**src/rtl/ram_sdp_clr.sv**
```systemverilog
// ram_sdp_clr: parametrised simple-dual-port synchronous RAM with a
// registered read port, selectable read-during-write behaviour and a
// hardware clear sequencer that sweeps every word to INIT_VAL after reset
// or on a clr request.
//
// Optional build macro: RAM_SDP_PARITY_EN
//   defined   -> each word carries an extra even-parity bit, inj_par flips
//                it on a write, par_err reports a mismatch on reads.
//   undefined -> plain DATA_W-bit array, inj_par ignored, par_err tied 0.
//
// Port timing: rvalid is a one-cycle strobe with no back-pressure. It is 1
// in the cycle after an accepted read (re=1 in RUN with clr=0) and marks
// that rdata (and par_err) were updated by that edge; otherwise rvalid=0
// and rdata holds its last value. Writes and reads are accepted only while
// busy=0, and a write or read sampled together with clr is dropped.
//
// The controller state is held in 'state' (ST_CLEAR / ST_RUN) alongside
// the sweep counter 'cnt' so both can be probed directly.

module ram_sdp_clr #(
    parameter int                DATA_W   = 4,
    parameter int                ADDR_W   = 2,
    parameter int                RDW_MODE = 0,
    parameter logic [DATA_W-1:0] INIT_VAL = '0
) (
    input  logic              clk,
    input  logic              rst_n,
    input  logic              we,
    input  logic [ADDR_W-1:0] waddr,
    input  logic [DATA_W-1:0] wdata,
    input  logic              re,
    input  logic [ADDR_W-1:0] raddr,
    output logic [DATA_W-1:0] rdata,
    output logic              rvalid,
    input  logic              clr,
    output logic              busy,
    input  logic              inj_par,
    output logic              par_err
);

    localparam int                DEPTH     = 1 << ADDR_W;
    localparam logic [ADDR_W-1:0] LAST_ADDR = ADDR_W'(DEPTH - 1);

    localparam logic [0:0] ST_CLEAR = 1'b0;
    localparam logic [0:0] ST_RUN   = 1'b1;

`ifdef RAM_SDP_PARITY_EN
    localparam int MEM_W = DATA_W + 1;
`else
    localparam int MEM_W = DATA_W;
`endif

    // Controller state
    logic [0:0]        state;
    logic [0:0]        state_nxt;
    logic [ADDR_W-1:0] cnt;
    logic [ADDR_W-1:0] cnt_nxt;
    logic              busy_nxt;

    // Storage array; contents are never reset, the sweep initialises them
    logic [MEM_W-1:0]  mem [DEPTH];

    // Access qualification
    logic              run;
    logic              acc_ok;
    logic              wr_user;
    logic              rd_en;

    // Physical write port
    logic              mem_we;
    logic [ADDR_W-1:0] mem_waddr;
    logic [MEM_W-1:0]  mem_wdata;

    // Encoded words and read-port result
    logic [MEM_W-1:0]  init_word;
    logic [MEM_W-1:0]  user_word;
    logic [MEM_W-1:0]  rd_word;
    logic              same_addr;

    assign run     = (state == ST_RUN);
    // A clr request takes priority over any access sampled in the same cycle
    assign acc_ok  = run && !clr;
    assign wr_user = acc_ok && we;
    assign rd_en   = acc_ok && re;

`ifdef RAM_SDP_PARITY_EN
    // Stored parity bit makes the whole word XOR to 0; inj_par corrupts it
    assign init_word = {^INIT_VAL, INIT_VAL};
    assign user_word = {(^wdata) ^ inj_par, wdata};
`else
    logic unused_inj_par;
    assign init_word      = INIT_VAL;
    assign user_word      = wdata;
    assign unused_inj_par = inj_par;
`endif

    // Write port is owned by the sweep while clearing, by the user in RUN
    assign mem_we    = !run || wr_user;
    assign mem_waddr = run ? waddr : cnt;
    assign mem_wdata = run ? user_word : init_word;

    // Write-first forwards the incoming word on a same-address collision;
    // read-first simply samples the array before the write lands.
    assign same_addr = wr_user && (waddr == raddr);
    assign rd_word   = ((RDW_MODE != 0) && same_addr) ? user_word : mem[raddr];

    // Next-state logic for the clear sequencer
    always_comb begin
        state_nxt = state;
        cnt_nxt   = cnt;
        busy_nxt  = busy;
        case (state)
            ST_CLEAR: begin
                cnt_nxt = cnt + 1'b1;
                if (cnt == LAST_ADDR) begin
                    state_nxt = ST_RUN;
                    cnt_nxt   = '0;
                    busy_nxt  = 1'b0;
                end
            end
            ST_RUN: begin
                if (clr) begin
                    state_nxt = ST_CLEAR;
                    cnt_nxt   = '0;
                    busy_nxt  = 1'b1;
                end
            end
            default: begin
                state_nxt = ST_CLEAR;
                cnt_nxt   = '0;
                busy_nxt  = 1'b1;
            end
        endcase
    end

    // Controller registers; reset restarts the sweep from address 0
    always_ff @(posedge clk or negedge rst_n) begin
        if (!rst_n) begin
            state <= ST_CLEAR;
            cnt   <= '0;
            busy  <= 1'b1;
        end else begin
            state <= state_nxt;
            cnt   <= cnt_nxt;
            busy  <= busy_nxt;
        end
    end

    // Array write port (sweep or user), no reset on storage
    always_ff @(posedge clk) begin
        if (mem_we) begin
            mem[mem_waddr] <= mem_wdata;
        end
    end

    // Registered read port: rdata updates only on an accepted read
    always_ff @(posedge clk or negedge rst_n) begin
        if (!rst_n) begin
            rdata  <= '0;
            rvalid <= 1'b0;
        end else begin
            rvalid <= rd_en;
            if (rd_en) begin
                rdata <= rd_word[DATA_W-1:0];
            end
        end
    end

`ifdef RAM_SDP_PARITY_EN
    logic par_q;

    // Parity check result registered alongside rdata, only with rvalid
    always_ff @(posedge clk or negedge rst_n) begin
        if (!rst_n) begin
            par_q <= 1'b0;
        end else begin
            par_q <= rd_en && (^rd_word);
        end
    end

    assign par_err = par_q;
`else
    assign par_err = 1'b0;
`endif

endmodule

```
**config.mk**
```make
export PLATFORM = asap7
export DESIGN_NAME = ram_sdp_clr
export DESIGN_NICKNAME = d
export VERILOG_FILES = /design/src/rtl/ram_sdp_clr.sv
export SDC_FILE = /design/constraint.sdc
export NUM_CORES = 1
export LEC_CHECK = 0
export ABC_CLOCK_PERIOD_IN_PS = 390
export BUFFER_PORTS_ARGS = -buffer_cell BUFx2_ASAP7_75t_R
export CAP_MARGIN = 20
export CORE_MARGIN = 2.5
export CORE_UTILIZATION = 57
export CORNER = WC
export DETAILED_ROUTE_END_ITERATION = 8
export HOLD_SLACK_MARGIN = 15.0
export PLACE_DENSITY = 0.8
export SLEW_MARGIN = 20
export SYNTH_ARGS = -nofsm -noshare
export SYNTH_HDL_FRONTEND = slang
export SYNTH_SLANG_ARGS = --single-unit
```
**constraint.sdc**
```tcl
# times in ps, capacitances in fF
create_clock -name clk -period 390 [get_ports clk]
set_input_delay 39 -clock clk [delete_from_list [all_inputs] [get_ports clk]]
set_output_delay 39 -clock clk [all_outputs]
set_load 0.5 [all_outputs]
```
== Word level (Yosys, flattened, before mapping) ==
Memories as Yosys holds them, arrays and structs flattened. A register that Yosys moved wholly into a read port is not among the register bits.
Index checks and enable logic that the tools add are counted.

* RAM bits: 16
* Memories kept: 1
* Flip-flop bits (word level): 5
* Word-level logic and storage cells: 31

* Bitwise operators: 1
* Eq/ne operators: 3
* Reductions and logical operators: 8
* Add/subtract/negate cells: 1
* Muxes and demuxes: 13

{| class="wikitable"
|+ Memory list
! name !! depth !! bits a word !! read ports !! clocked after memory_dff !! write ports !! line !! RTL
|-
| mem || 4 || 4 || 1 || 1 || 1 || 61 || <nowiki>logic [MEM_W-1:0] mem [DEPTH];</nowiki>
|}

{| class="wikitable"
|+ Operators with widths
! operator !! count
|-
| 2-to-1 mux 1 bit || 6
|-
| 2-to-1 mux 2 bit || 3
|-
| 2-to-1 mux 4 bit || 1
|-
| inequality test 2 bit (second input constant) || 2
|-
| one-hot mux 1 bit (2 select lines) || 2
|-
| one-hot mux 2 bit (2 select lines) || 1
|-
| logical AND 1 bit || 3
|-
| logical NOT 1 bit || 3
|-
| adder 2 x 1 -> 2 bit (second input constant) || 1
|-
| equality test 2 bit (second input constant) || 1
|-
| AND reduction 2 bit || 1
|-
| logical OR 1 bit || 1
|-
| inverter 1 bit || 1
|}

== Depth between registers and ports, before layout ==
Gate-level depths: netlist of the first run.

* Word-level depth: 6
* Depth in mapped cells: 5

== Worst setup path after synthesis of the first run ==
No wires, ideal clock.

* Kind: reg-to-reg
* Start point: register state, in the netlist run
* End point: memory mem[2][0] (netlist bit)
* Buffers on the path: 0
* Setup slack: 91.2 ps
* Period minus slack after synthesis: 298.8 ps
* Data required time: 360.4 ps
* Arrival: 269.3 ps
* Stages on the path, launching flop included: 5
* Cells stage by stage: DFFASRHQNx1 > INVx2 > AND5x1 > AND2x2 > AO221x2

* Cells in the longest elaborated chain, start to end: 5
* Elaborated cells between the ends (all ways): 8

{| class="wikitable"
|+ RTL lines
! item !! line !! RTL
|-
| start, declared || 54 || <nowiki>logic [0:0] state;</nowiki>
|-
| start signal, assigned || 143 || <nowiki>state <= state_nxt;</nowiki>
|-
| logical AND 1 bit || 82 || <nowiki>assign acc_ok = run && !clr;</nowiki>
|-
| logical AND 1 bit || 83 || <nowiki>assign wr_user = acc_ok && we;</nowiki>
|-
| logical OR 1 bit || 98 || <nowiki>assign mem_we = !run || wr_user;</nowiki>
|-
| 2-to-1 mux 1 bit || 151 || <nowiki>if (mem_we) begin</nowiki>
|-
| 2-to-1 mux 1 bit (not written as such) || 152 || <nowiki>mem[mem_waddr] <= mem_wdata;</nowiki>
|-
| end, declared || 61 ||
|}

Parallel ways exist; a longest one is shown, timed or not.

== Worst setup path in the final report of the first run ==
Same ends and word-level chain as after synthesis.

==> results of run 1 <==
per-layer routing:
metal  share of wire  GRT usage
M6                 0          0
M3              0.50     0.0866
M4             0.099     0.0133
M2              0.33     0.0835
M5             0.069     0.0220
M7                 0          0
synthesized netlist by cell type:
master,instances
AO21x1,8
AND5x1,4
NAND2x1,4
INVx2,1
OR4x1,4
AND2x2,18
BUFx6f,2
DFFASRHQNx1,9
DFFHQNx1,16
BUFx4f,1
OR3x1,1
AND2x4,1
BUFx2,1
OA21x2,4
TIEHIx1,1
AO221x2,16
OA222x2,4
TIELOx1,1
AOI21x1,1
OAI21x1,2
NOR2x1,23
XNOR2x2,1
INVx1,29
placed cells by master, fill, tap and decap left out:
| cell type | instances |
|---|---|
| TIEHIx1 | 9 |
| DFFASRHQNx1 | 9 |
| INVx2 | 1 |
| AND5x1 | 4 |
| XNOR2x2 | 1 |
| AND2x2 | 18 |
| NOR2x1 | 23 |
| AND2x4 | 1 |
| BUFx2 | 29 |
| INVx1 | 29 |
| AO221x2 | 16 |
| AOI21x1 | 1 |
| OA222x2 | 4 |
| OA21x2 | 4 |
| AO21x1 | 8 |
| NAND2x1 | 4 |
| TIELOx1 | 1 |
| DFFHQNx1 | 16 |
| OAI21x1 | 2 |
| OR3x1 | 1 |
| OR4x1 | 4 |
registers in the layout, indices dropped and copies added, names as in the netlist:
name	cells
mem	16
busy	1
rdata	4
cnt	2
run	1
rvalid	1
layout make-up:
cell class | count | area (um2) | area share
Sequential cell | 25 | 8.08 | 0.350
Inverter | 30 | 1.33 | 0.0574
Tie cell | 10 | 0.437 | 0.0189
Multi-Input combinational cell | 91 | 9.93 | 0.430
Timing Repair Buffer | 25 | 1.82 | 0.0789
Tap cell | 42 | 1.22 | 0.0530
Clock buffer | 4 | 0.292 | 0.0126
metrics by stage:
step | worst slack, ps | area [um2]
floorplan | 91.2 | 20.3
global placement | 78.7 | 22.4
detailed placement | 75.7 | 22.4
CTS | 67.5 | 23.1
global route | 57.4 | 23.1
finish | 65.8 | 23.1
timing repair:
action,in CTS,in global routing
setup endpoints to repair,0,0
endpoints found under the hold margin,11,0
resized for setup,0,0
hold buffers,6,0
kinds of logic (layout without fill, tap and decap cells):
family          count (synthesis)  count (layout)
compound gates                 35              35
flops                          25              25
other cells                     2              10
xor+xnor                        1               1
simple gates                   55              55
buf+inv                        34              59
how the worst max path moves through the flow:
stage,start,to,cells after the start
after floorplan,run,mem[2][0],4
after CTS,run,mem[1][0],3
after global routing,run,mem[3][2],4
final,run,mem[2][0],3
after detailed placement,run,mem[1][0],3
after global placement,run,mem[3][0],3
power groups by stage:
stage | clock [W] | combinational, W | sequential, W
6_report | 0.0000255 | 0.000131 | 0.000131
5_1_grt | 0.0000280 | 0.000139 | 0.000133
4_1_cts | 0.0000256 | 0.000132 | 0.000131
3_5_place_dp | 0 | 0.000131 | 0.000133
3_3_place_gp | 0 | 0.000128 | 0.000133
2_1_floorplan | 0 | 0.000110 | 0.000131
critical path, stage by stage (launching register included):
cell         delay [ps]
DFFASRHQNx1         112
BUFx2                58
OR4x1                90
AO221x2              66
==> metrics.txt, run 1 <==
Worst Skew=7.80 ps; cell accounting for the most synthesized area=DFFHQNx1; Inst Count DP=217; period utilisation layout=0.831; drc violations=0; Clock Path Buffers=2; wire length on M2=131 um; worst hold-check path type=input pin to asynchronous set/reset pin; top cells by area, synth=DFFHQNx1, DFFASRHQNx1, AO221x2; vias in the first global route=1435; register area share after synthesis=0.406; simple-gate share of the synthesized area=0.253; die area=119 um2; Yosys top cell area share=0.234; GRT Overall Usage=0.0423; Placer Congestion=0.469; cells on worst reg2reg path=3; FP Rows=21; core area=33.1 um2; Final Core Density=0.699; area share of fa/ha/maj cells after synthesis=0; I/O pin count=21; initial drt markers=47; final hold vios=0; Mapped Area=19.9 um2; unrepaired setup endpoints after global routing=no; setup_tns=0 ps; htree depth=1; Slew Viols, Final=0; Synth Instances=152; Slew HR=0.655; routed vias=1451; pin count of the biggest net entering global routing=17; initial core utilization=0.602; DR WL/cell=1.78 um; compound-cell area share of the yosys netlist=0.237; f_max=3.08 GHz; Antenna diodes=0; clock transition at the registers of the reported paths=62 ps; Pwr Total=0.000288 W; clock sink count=25; I/O Buffers=18; M3 WL=202 um; Max Cap Viol=0; Sw Share=0.348; reg-to-reg slack, setup=66 ps; P_leak=239 nW; Num CTS Buffers=3; Congestion Overflow GR=0; WL final=403 um; Die Height=10.9 um; WHS=20.9 ps; synth warn=1; XOR/XNOR Fraction of Synth Area=0.00806; Final #Nets=200; Layout area overhead=16.1%; Clock Power Share=0.088; post-layout minimum cycle time=324 ps; peak supply drop=7710 uV; status=complete, no violations; DRT Pass-1 Iters=2; Via density=6.39; first-pass GRT wire length=659 um; Final ANT Viol Nets=0; Worst EP arrival=401 ps; r2r startpoint=run; combinational family with the most area after synthesis=simple AND/OR/NAND/NOR gates; Worst Tran Pin Value=110 ps; Detail Placement HPWL=310 um; Mapped Avg Cell Area=0.131 um2; critical setup path kind=flip-flop to flip-flop; power share of the sequential group=0.455; NetSw=0.000100 W; synthesized flop and latch total=25; TritonCTS clock tree=built; internal power=0.000187 W; Worst EP required=467 ps; combinational share of power=0.457; final setup vio count=0; WL M4=40 um; CP startpoint kind=flip-flop; die width=10.9 um; Critical Path Sink Type=flip-flop; Clock Latency Late Sink=74 ps; Netlist cell types=23; CP Max Fanout=10; FILL cells=188; Reg-to-Reg End=mem[2][0]; postcts setup bufs=0; P per Cell Area=12500 nW/um2; Layout Cells excl Fill=227; clk root buf=BUFx2; share of cells above drive strength 1=0.400
(Power assumes the default switching activity.)
==> run 2: changes to the inputs <==
ABC_CLOCK_PERIOD_IN_PS = 310   (was 390)
clock period = 310 ps   (was 390 ps; I/O delays follow)
==> run 2 against run 1 <==
Effect of this change:
- the flow now finishes with violations (negative setup slack)
- routed wire length rose by 4.2%
- combinational power grew 37%
- final area rose by 4.6%
- global-route usage hardly changed
- clock power is 61% higher
- sequential cell count did not move
- worst setup slack got worse by 73 ps
- sequential power is 24% higher
- largest cell class unchanged
==> metrics.txt, run 2 (synthesis results as in run 1) <==
CP startpoint kind=flip-flop; I/O Buffers=18 (unchanged); Final #Nets=209 (+4.5%); Area after DPL=22.7 um2 (+1.4%); Slew Viols, Final=0 (unchanged); biggest regs=mem (16), rdata (4), cnt (2); Reg with most FFs=mem; initial core utilization=0.602 (unchanged); CP cell instances=INVx2 > AND5x1 > AND2x2 > AO221x2; most frequent cells in the layout=BUFx2, INVx1, NOR2x1; clk root buf=BUFx2; share of cells above drive strength 1=0.443 (+0.0433); WHS=20.2 ps (-0.773 ps); Worst Skew=8.23 ps (+0.433 ps); Clock Latency Late Sink=76 ps (+2 ps); Detail Placement HPWL=323 um (+4.4%); FP Rows=21 (unchanged); clock sink count=25 (unchanged); core area=33.1 um2 (unchanged); P per Cell Area=15800 nW/um2 (+27%); final setup margin=-6.96 ps (-72.7 ps); Die Height=10.9 um (unchanged); initial drt markers=33 (-30%); clock transition at the registers of the reported paths=67 ps (+5 ps); critical setup path kind=flip-flop to flip-flop; DR WL/cell=1.78 um (+0.24%); unrepaired setup endpoints after global routing=yes; post-route cell area=24.2 um2 (+4.6%); CP Max Fanout=8 (-2); Worst EP required=365 ps (-102 ps); CP peak stage delay=113 ps (about the same); die area=119 um2 (unchanged); r2r startpoint=run; Critical Path Source=run; Worst Tran Pin Value=110 ps (-0.549 ps); f_max=3.15 GHz (+2.3%); Via density=6.28 (-1.7%); worst hold-check path type=input pin to flip-flop; leading cell type in the layout, fill and taps excluded=BUFx2; final setup vio count=14 (+14); Slew HR=0.657 (+0.00172); pin count of the biggest net entering global routing=17 (unchanged); Clock Path Buffers=2 (unchanged); GRT Overall Usage=0.0427 (+0.000339); CP max stage cell=DFFASRHQNx1; Antenna diodes=0 (unchanged); peak supply drop=10500 uV (+36%); failing checks=negative setup slack; setup_tns=-57.8 ps (-57.8 ps); die width=10.9 um (unchanged); routed vias=1483 (+2.2%); Placer Congestion=0.461 (-1.7%); Pwr Total=0.000383 W (+33%); Final ANT Viol Nets=0 (unchanged); Max Cap Viol=0 (unchanged); htree depth=1 (unchanged); min-delay src=wdata[1]; TritonCTS clock tree=built; drc violations=0 (unchanged); DRT Pass-1 Iters=2 (unchanged); final hold vios=0 (unchanged); period utilisation layout=1.02 (+0.191); Worst EP arrival=372 ps (-29 ps); WL final=420 um (+4.2%); first-pass GRT wire length=676 um (+2.6%); Critical Path Sink Type=flip-flop; P_leak=257 nW (+7.5%); I/O pin count=21 (unchanged); Num CTS Buffers=3 (unchanged); status=complete, but fails checks; post-layout minimum cycle time=317 ps (-7.28 ps); Layout area overhead=21.5%; Congestion Overflow GR=0 (unchanged); max reg flops=16 (unchanged); vias in the first global route=1415 (-1.4%)
[run 2: cell types whose count changed in the layout (fill, tap and decap cells not counted), sizes merged]
cell | previous run | this run
BUF | 29 | 38
[run 2: critical path: cells and delay by family (launching register included)]
family	cells	cell delay, ps
and+or+nand+nor	2	115
DFF	1	113
buffers and inverters	1	38
AOI/OAI and AO/OA	1	29
[run 2: area by class of cell]
| type | instances | area [um2] |
|---|---|---|
| fill | 179 | 8.89 |
| timing repair buffer | 34 | 2.49 |
| sequential | 25 | 8.08 |
| tap | 42 | 1.22 |
| clock buffer | 4 | 0.423 |
| multi-input combinational | 91 | 10.2 |
| tie | 10 | 0.437 |
| inverter | 30 | 1.33 |
[run 2: timing repair]
| action | in CTS | in global routing |
|---|---|---|
| gates resized for setup | 2 | 2 |
| pin swaps | 1 | 0 |
| hold buffers | 9 | 1 |
| setup buffers | 1 | 0 |
| endpoints found under the setup margin | 11 | 16 |
| endpoints found under the hold margin | 11 | 2 |
| cloned | 0 | 0 |
[run 2: per-stage QoR]
step            util  setup WS, ps  std cells
6_report       0.731         -6.96        236
3_3_place_gp   0.686          4.48        221
3_5_place_dp   0.686         0.212        221
2_1_floorplan      -          11.2        160
5_1_grt        0.731         -17.8        236
4_1_cts        0.727         -6.22        235
[run 2: path summary, 6_finish.rpt]
path                        endpoint  depth (start not counted)  slack, ps
max                        mem[2][2]                          4         -7
min                        mem[2][1]                          3         20
max reg2reg                mem[2][2]                          4         -7
min reg2reg                     busy                          1         84
max in group asynchronous       busy                          5        227
min in group asynchronous     cnt[0]                          5         30
[run 2: metal layers]
layer  share of wire  vias up  wire length (um)  track usage
M1                 -      593                 -            -
M2              0.34      801               141       0.0843
M3              0.53       70               221       0.0909
M4             0.081       19                34       0.0130
M5             0.055        0                23       0.0176
M6                 0        0                 0            0
M7                 0        -                 0            0
[run 2: where the power goes]
group | internal, W | total, W | switching, W | leakage (nW)
Combinational | 0.0000961 | 0.000179 | 0.0000823 | 180
Sequential | 0.000137 | 0.000163 | 0.0000263 | 69.3
Clock | 0.0000185 | 0.0000411 | 0.0000226 | 7.07
==> run 3: changes to the inputs <==
CTS_BUF_LIST = BUFx16f_ASAP7_75t_R   (was not set)
==> run 3 against run 2 <==
Effect of this change:
- the run now ends clean
- final area is 0.18% lower
- sequential power hardly changed
- maximum frequency is 4.2% higher
- worst setup slack better by 13 ps
- die area stayed put
- register-to-register slack better by 13 ps
- non-clock buffer count is 8 lower
- total power is 9.6% higher
- cell count is 3.4% lower
- via count is 0.54% lower
- hold slack worse by 2.9 ps
- largest power group unchanged
==> metrics.txt, run 3 (synthesis results as in run 1) <==
status=complete, no violations; Global Route M2 Usage=0.0837 (-0.000577); die area=119 um2 (unchanged); FILL cells=171 (-4.5%); Clock Path Buffers=2 (unchanged); Reg with most FFs=mem; pre-CTS setup slack=0.212 ps (unchanged); CP startpoint kind=flip-flop; htree depth=1 (unchanged); peak supply drop=13200 uV (+26%); CP Max Fanout=10 (+2); Critical Path Sink Type=flip-flop; final hold vios=0 (unchanged); final setup margin=5.83 ps (+12.8 ps); drc violations=0 (unchanged); power share of the sequential group=0.392 (-0.034); Worst EP required=355 ps (-11 ps); routed vias=1475 (-0.54%); Congestion Overflow GR=0 (unchanged); period utilisation layout=0.981 (-0.0413); share of cells above drive strength 1=0.419 (-0.0239); Worst EP arrival=349 ps (-24 ps); vias in the first global route=1409 (-0.42%); pin count of the biggest net entering global routing=17 (unchanged); most frequent cells in the layout=INVx1, BUFx2, NOR2x1; capture point of the critical path=mem[3][0]; Top Usage Layer GRT=M3; initial drt markers=25 (-24%); die width=10.9 um (unchanged); cells on worst reg2reg path=3 (-1); Clock Power Share=0.190 (+0.083); P per Cell Area=17400 nW/um2 (+9.8%); Num CTS Buffers=3 (unchanged); Slew HR=0.660 (+0.00320); post-layout minimum cycle time=304 ps (-12.8 ps); clock sink count=25 (unchanged); critical setup path kind=flip-flop to flip-flop; first-pass GRT wire length=663 um (-1.9%); Worst Skew=2.31 ps (-5.92 ps); Final Core Density=0.730 (-0.00132); GRT Overall Usage=0.0422 (-0.000516); Clock Latency Late Sink=51 ps (-25 ps); Final #Nets=201 (-3.8%); M3 Track Usage GR=0.0879 (-0.00301); r2r startpoint=run; leading cell type in the layout, fill and taps excluded=INVx1; Antenna diodes=0 (unchanged); WL final=414 um (-1.4%); Sw Share=0.320 (-0.0228); DRT Pass-1 Iters=4 (+2); Max Cap Viol=0 (unchanged); FP Rows=21 (unchanged); combinational share of power=0.418 (-0.049); Critical Path Source=run; TritonCTS clock tree=built; Slew Viols, Final=0 (unchanged); biggest regs=mem (16), rdata (4), cnt (2); Reg-to-Reg End=mem[3][0]; initial core utilization=0.602 (unchanged); I/O pin count=21 (unchanged); DR WL/cell=1.82 um (+2.0%); NetSw=0.000134 W (+2.3%); Via density=6.47 (+3.0%); max reg flops=16 (unchanged); M4 Use GR=0.0130 (unchanged); Placer Congestion=0.461 (unchanged); core area=33.1 um2 (unchanged); I/O Buffers=18 (unchanged); Final ANT Viol Nets=0 (unchanged); Worst Tran Pin Value=109 ps (-1.02 ps); unrepaired setup endpoints after global routing=yes; clk root buf=BUFx16f; Layout area overhead=21.2%; Detail Placement HPWL=323 um (unchanged); P_leak=262 nW (+2.0%); f_max=3.29 GHz (+4.2%); internal power=0.000285 W (+13%); worst hold-check path type=input pin to flip-flop; Die Height=10.9 um (unchanged); reg-to-reg slack, setup=6 ps (+13 ps); clock transition at the registers of the reported paths=16 ps (-50 ps); final setup vio count=0 (-14)
[run 3: cell count changes in the layout (fill, tap and decap cells not counted), sizes merged]
cell / before / now
BUF: 38 / 29
INV: 30 / 31
[run 3: per-stage QoR]
stage | setup TNS [ps] | hold WS, ps | power [W] | cells | cell area, um2
finish | 0 | 17.3 | 0.000419 | 228 | 24.1
floorplan | 0 | -11.8 | 0.000303 | 160 | 20.3
CTS | 0 | 16.2 | 0.000418 | 227 | 23.9
global placement | 0 | 36.1 | 0.000333 | 221 | 22.7
global route | -31.1 | 16.7 | 0.000435 | 228 | 24.1
detailed placement | 0 | 37.0 | 0.000339 | 221 | 22.7
[run 3: layout make-up]
type	instances	area, um2	share of cell area
Tie cell	10	0.437	0.0181
Clock buffer	3	0.962	0.0399
Sequential cell	25	8.08	0.335
Clock inverter	1	0.0583	0.00242
Timing Repair Buffer	26	1.91	0.0792
Inverter	30	1.33	0.0550
Tap cell	42	1.22	0.0508
Multi-Input combinational cell	91	10.1	0.420
[run 3: per-layer routing]
metal	routed length, um	vias up
M7	0	-
M6	0	0
M5	27	0
M4	38	24
M3	212	92
M2	136	782
M1	-	577
[run 3: worst min-delay path by stage]
| stage | cells past startpoint | start | slack (ps) | end |
|---|---|---|---|---|
| finish | 2 | re | 17 | rvalid |
| global route | 2 | re | 17 | rvalid |
| CTS | 2 | re | 16 | rvalid |
| detailed placement | 1 | rst_n | 37 | cnt[1] |
| global placement | 1 | rst_n | 36 | cnt[1] |
| floorplan | 0 | rst_n | -12 | busy |
[run 3: critical path: stages, from the launching register on]
cell and delay (ps):
DFFASRHQNx1 98, BUFx3 51, OR4x2 87, AO221x2 61
[run 3: power by group through the flow]
stage	Combinational, W	Sequential (W)	Clock, W
detailed placement	0.000173	0.000166	0
floorplan	0.000138	0.000165	0
finish	0.000175	0.000164	0.0000796
CTS	0.000174	0.000164	0.0000801
global placement	0.000168	0.000165	0
global route	0.000185	0.000167	0.0000825
[run 3: repair_timing]
item,4_1_cts,5_1_grt
hold buffers,2,0
endpoints found under the hold margin,9,0
setup buffers,0,1
endpoints found under the setup margin,1,16
resized for setup,1,2
